$ cat src/rtl/nbit_serial_subtractor_pkg.sv
// Shared definitions for the serial subtractor slice.
// Holds the controller state encoding together with the single-bit
// arithmetic primitives (full adder / full subtractor equations) used
// across the arithmetic blocks of this codebase.
// No ports: this file is a package only.
package nbit_serial_subtractor_pkg;

    // Controller states of the serial subtractor, two-bit encoding.
    typedef enum logic [1:0] {
        IDLE  = 2'd0,
        SHIFT = 2'd1,
        DONE  = 2'd2
    } state_t;

    // Full adder sum bit.
    function automatic logic fa_sum(input logic a, input logic b, input logic cin);
        return a ^ b ^ cin;
    endfunction

    // Full adder carry out.
    function automatic logic fa_carry(input logic a, input logic b, input logic cin);
        return (a & b) | ((a ^ b) & cin);
    endfunction

    // Full subtractor difference bit (a - b - bin).
    function automatic logic fs_diff(input logic a, input logic b, input logic bin);
        return a ^ b ^ bin;
    endfunction

    // Full subtractor borrow out: borrow when b exceeds a, or when they
    // are equal and a borrow is already pending.
    function automatic logic fs_borrow(input logic a, input logic b, input logic bin);
        return (~a & b) | (~(a ^ b) & bin);
    endfunction

endpackage

$ cat src/rtl/nbit_serial_subtractor_full_subtractor.sv
// One-bit full subtractor, the per-bit cell of the serial subtractor.
// Mirrors the structure of full_adder: pure combinational gates.
// Ports:
//   A    - minuend bit
//   B    - subtrahend bit
//   Bin  - incoming borrow
//   D    - difference bit
//   Bout - outgoing borrow
module full_subtractor (
    input  logic A,
    input  logic B,
    input  logic Bin,
    output logic D,
    output logic Bout
);

    assign D    = A ^ B ^ Bin;
    assign Bout = (~A & B) | (~(A ^ B) & Bin);

endmodule

$ cat src/rtl/nbit_serial_subtractor.sv
// Bit-serial unsigned subtractor computing a - b over N clock cycles,
// LSB first, with optional clamping of an underflowed result to zero.
// Ports:
//   clk        - clock, all state changes on the rising edge
//   rst_n      - synchronous active-low reset
//   start      - request an operation; honoured only when not shifting
//   a, b       - N-bit unsigned minuend / subtrahend, captured on start
//   busy       - high while bits are being processed
//   done       - one-cycle pulse when diff/borrow_out are valid
//   diff       - result (clamped to zero on underflow when SATURATE=1)
//   borrow_out - final borrow, 1 when a < b
module nbit_serial_subtractor
    import nbit_serial_subtractor_pkg::*;
#(
    parameter int N        = 4,
    parameter int SATURATE = 1
) (
    input  logic         clk,
    input  logic         rst_n,
    input  logic         start,
    input  logic [N-1:0] a,
    input  logic [N-1:0] b,
    output logic         busy,
    output logic         done,
    output logic [N-1:0] diff,
    output logic         borrow_out
);

    localparam int           CW   = $clog2(N + 1);
    localparam logic [CW-1:0] LAST = CW'(N - 1);

    state_t         state_q, state_d;
    logic [N-1:0]   a_q, a_d;
    logic [N-1:0]   b_q, b_d;
    logic [N-1:0]   res_q, res_d;
    logic [CW-1:0]  cnt_q, cnt_d;
    logic           br_q, br_d;
    logic [N-1:0]   diff_q, diff_d;
    logic           borrow_q, borrow_d;

    logic           d_bit;
    logic           bout_bit;
    logic [N-1:0]   res_shift;

    full_subtractor u_fs (
        .A    (a_q[0]),
        .B    (b_q[0]),
        .Bin  (br_q),
        .D    (d_bit),
        .Bout (bout_bit)
    );

    // New bit enters from the MSB side; the oldest bit falls off the LSB.
    assign res_shift = N'({d_bit, res_q} >> 1);

    always_comb begin
        state_d  = state_q;
        a_d      = a_q;
        b_d      = b_q;
        res_d    = res_q;
        cnt_d    = cnt_q;
        br_d     = br_q;
        diff_d   = diff_q;
        borrow_d = borrow_q;

        case (state_q)
            IDLE, DONE: begin
                state_d = IDLE;
                if (start) begin
                    a_d      = a;
                    b_d      = b;
                    res_d    = '0;
                    cnt_d    = '0;
                    br_d     = 1'b0;
                    diff_d   = '0;
                    borrow_d = 1'b0;
                    state_d  = SHIFT;
                end
            end
            SHIFT: begin
                a_d   = a_q >> 1;
                b_d   = b_q >> 1;
                res_d = res_shift;
                br_d  = bout_bit;
                cnt_d = cnt_q + 1'b1;
                if (cnt_q == LAST) begin
                    diff_d   = ((SATURATE != 0) && bout_bit) ? '0 : res_shift;
                    borrow_d = bout_bit;
                    state_d  = DONE;
                end
            end
            default: state_d = IDLE;
        endcase
    end

    // Reset wins over everything, so a start seen alongside reset is dropped
    // and an in-flight operation is abandoned without a done pulse.
    always_ff @(posedge clk) begin
        if (!rst_n) begin
            state_q  <= IDLE;
            a_q      <= '0;
            b_q      <= '0;
            res_q    <= '0;
            cnt_q    <= '0;
            br_q     <= 1'b0;
            diff_q   <= '0;
            borrow_q <= 1'b0;
        end else begin
            state_q  <= state_d;
            a_q      <= a_d;
            b_q      <= b_d;
            res_q    <= res_d;
            cnt_q    <= cnt_d;
            br_q     <= br_d;
            diff_q   <= diff_d;
            borrow_q <= borrow_d;
        end
    end

    assign busy       = (state_q == SHIFT);
    assign done       = (state_q == DONE);
    assign diff       = diff_q;
    assign borrow_out = borrow_q;

endmodule

$ cat config.mk
export PLATFORM = ihp-sg13g2
export DESIGN_NAME = nbit_serial_subtractor
export DESIGN_NICKNAME = d
export VERILOG_FILES = /design/src/rtl/nbit_serial_subtractor_pkg.sv /design/src/rtl/nbit_serial_subtractor_full_subtractor.sv /design/src/rtl/nbit_serial_subtractor.sv
export SDC_FILE = /design/constraint.sdc
export NUM_CORES = 1
export LEC_CHECK = 0
export BUFFER_PORTS_ARGS = -buffer_cell sg13g2_buf_2
export CAP_MARGIN = 5
export CORE_AREA = 22 22 85 88
export CTS_BUF_LIST = sg13g2_buf_8 sg13g2_buf_16
export DETAILED_ROUTE_END_ITERATION = 7
export DIE_AREA = 0 0 107 110
export GPL_TIMING_DRIVEN = 0
export PLACE_DENSITY = 0.7
export SLEW_MARGIN = 30
export SYNTH_ARGS = -nofsm -noshare
export SYNTH_HDL_FRONTEND = slang
export SYNTH_SLANG_ARGS = --single-unit
export TNS_END_PERCENT = 1
$ cat constraint.sdc
create_clock -name clk -period 1.21 [get_ports clk]
set_clock_uncertainty 0.1 [all_clocks]
set_input_delay 0.1815 -clock clk [delete_from_list [all_inputs] [get_ports clk]]
set_output_delay 0.1815 -clock clk [all_outputs]
set_load 0.02 [all_outputs]
==> metrics <==
root buf cell buf_8; Final Cycle Share 0.953; gr ovfl total 0; worst-path cell chain nand2b_2, inv_2, buf_2, buf_2, buf_2; Setup-failing EPs final 0; drt via density 5.26; # DRC 0; final worst path period need 1.15 ns; Area Overhead vs Synth 27.1%; sequential area share after synthesis 0.570; max-fanout violation count 0; slew of the pin with the lowest slew margin 0.223 ns; post-DP HPWL between 2000 and 2500 µm; sequential power share 0.622; Reg clk slew, reported paths 0.03 ns; TritonCTS clock tree done; Slew Limit Fails 0; final net count approximately 170; Layout fillers around 240; pin count of the biggest net entering global routing 9; Synth Register Bits 22; Finished Cell Area 2410 µm²; core area 4040 µm²; chip width 107 µm; slowest cell delay on critical path 0.17 ns; P_leak approximately 110 nW; CP Class register to primary output; final wirelength 3320 µm; antenna cell count 0; worst path arrival time 0.87 ns; largest area contributor in the netlist dfrbpq_1; wire per inst 20.5 µm; Post-Synthesis Cell Area about 1900 µm²; Clock power frac 0.295; run status finished clean; Die Ht 110 µm; CP dominant cell by count buf_2; most common library cells after synthesis dfrbpq_1 (22), nor2_1 (22); Fin. Hold Viols 0; Req. time, crit path 0.93 ns; hold slack about 0.13 ns; Synth Area per Inst 17.5 µm²; post-synth top area share 0.570; HP Class input port to register; layout cell share with drive strength beyond 1 0.179; htree depth 2; setup TNS 0 ns; fmax 0.867 GHz; DR top layer Metal4; RSZ-0062 raised after global routing yes; Comb pwr share 0.083; Peak VDD IR 9880 µV; Total GRT Usage 0.0439; Mapped Cells 108; Worst slew margin 0.911; # port buffers 17; CP startpoint kind register; clk sink count 22; die area 11800 µm²; yosys warns 1; top cells by area, synth dfrbpq_1 (57%), nor2_1 (8.4%), mux2_1 (5.8%); CTS Hold Buffers Added 0; Rows 17; Longest Clk Path Bufs 2; Netlist cell types 23; Crit. End Element primary output; drt pass-1 iters 4; 1st-iter DRT viols 67; Metal4 wire len 71 µm; Starting Density 0.468; sw frac 0.166; number of antenna violations at the first check in global routing 0; wl on Metal2 roughly 2000 µm; CP max stage cell dfrbpq_1; Num CTS Buffers 5; sequential cell area 1080 µm²; vias 852; IO Pins 18; vias in the first global route 875; first-pass GRT wire length 5410 µm; Critical Path Fanout Max 8; ys flop type dfrbpq_1; DP Cell Count 150; Final Non-Filler Cells 162; Tapcells 0; PwrDens 696 nW/µm²; post-route antenna net violation count 0; Worst-Skew Late Latency about 0.14 ns; GP Congestion 0.475; area of the multi-input gates 771 µm²; dpl cell area 2230 µm²; Metal3 WL post-DR 1270 µm; P_int 0.00140 W; Max-Cap Viols 0; switching pwr between 0.0002 and 0.0003 W
logic make-up (layout without fill, tap and decap cells):
group,count (synthesis),in the layout,synth area share
AO/OA/AOI/OAI,15,15,0.0757
XOR/XNOR,4,4,0.0307
buffers and inverters,6,39,0.0221
flip-flops,22,22,0.570
multiplexers,6,6,0.0575
other,1,22,0.00384
AND/OR/NAND/NOR,54,54,0.241
final timing paths:
kind	start	to	slack [ns]	cells after the start
hold / removal	rst_n	br_q$_SDFFE_PN0P_	0.13	2
setup / recovery	state_q[1]$_SDFFE_PN0P_	busy	0.06	5
setup reg to reg	state_q[1]$_SDFFE_PN0P_	br_q$_SDFFE_PN0P_	0.10	7
hold reg to reg	diff[3]$_SDFFE_PN0P_	diff[3]$_SDFFE_PN0P_	0.20	2
state kept, by name, summed over array words and instances, names as in the netlist:
name / cells
diff: 4
borrow_out: 1
a_q: 4
cnt_q: 3
b_q: 4
state_q: 2
res_q: 3
br_q: 1
area by class of cell:
cell class / instances / share of cell area
flip-flops and latches: 22 / 0.448
multi-input cells: 79 / 0.321
repair buffers: 26 / 0.0935
tie cells: 22 / 0.0664
clock buffers: 5 / 0.0490
plain buffers: 4 / 0.0128
inverters: 2 / 0.00528
clock inverters: 2 / 0.00452
cell usage in the layout, fill, tap and decap left out, types with 4 or more instances in the layout:
cell type	n
nor2_1	22
buf_2	21
buf_8	5
tiehi	22
a21oi_1	6
dfrbpq_1	22
o21ai_1	5
nand2_1	6
mux2_1	6
a22oi_1	4
nor3_1	6
buf_1	9
nand3_1	6
through the flow:
step	total power [W]	utilization	worst slack (ns)
after floorplan	0.00114	-	0.220
after global routing	0.00173	0.595	-0.0416
after detailed placement	0.00118	0.551	-0.0159
after global placement	0.00117	0.544	0.0570
after CTS	0.00168	0.588	0.00137
final	0.00167	0.595	0.0568
metal layers:
metal | global-route usage | up-vias
Metal2 | 0.124 | 363
Metal3 | 0.0592 | 14
Metal4 | 0 | 0
Metal5 | 0 | -
Metal1 | - | 475
critical path, delay by kind of cell (launching register included):
kind / cells / cell delay, ns
buffers and inverters: 4 / 0.43
flip-flops: 1 / 0.17
AND/OR/NAND/NOR: 1 / 0.13
power by group through the flow:
stage	registers (W)	logic [W]	clock network [W]
global placement	0.00105	0.000121	0
floorplan	0.00104	0.0000904	0
CTS	0.00104	0.000133	0.000503
global route	0.00104	0.000157	0.000531
finish	0.00104	0.000139	0.000493
detailed placement	0.00105	0.000129	0
timing repair:
item                       4_1_cts  5_1_grt
setup buffers                    2        3
setup endpoints to repair        4       11
pin swaps                        0        1
resized for setup                2        2
Note: power is estimated with default switching activity, not from simulation.
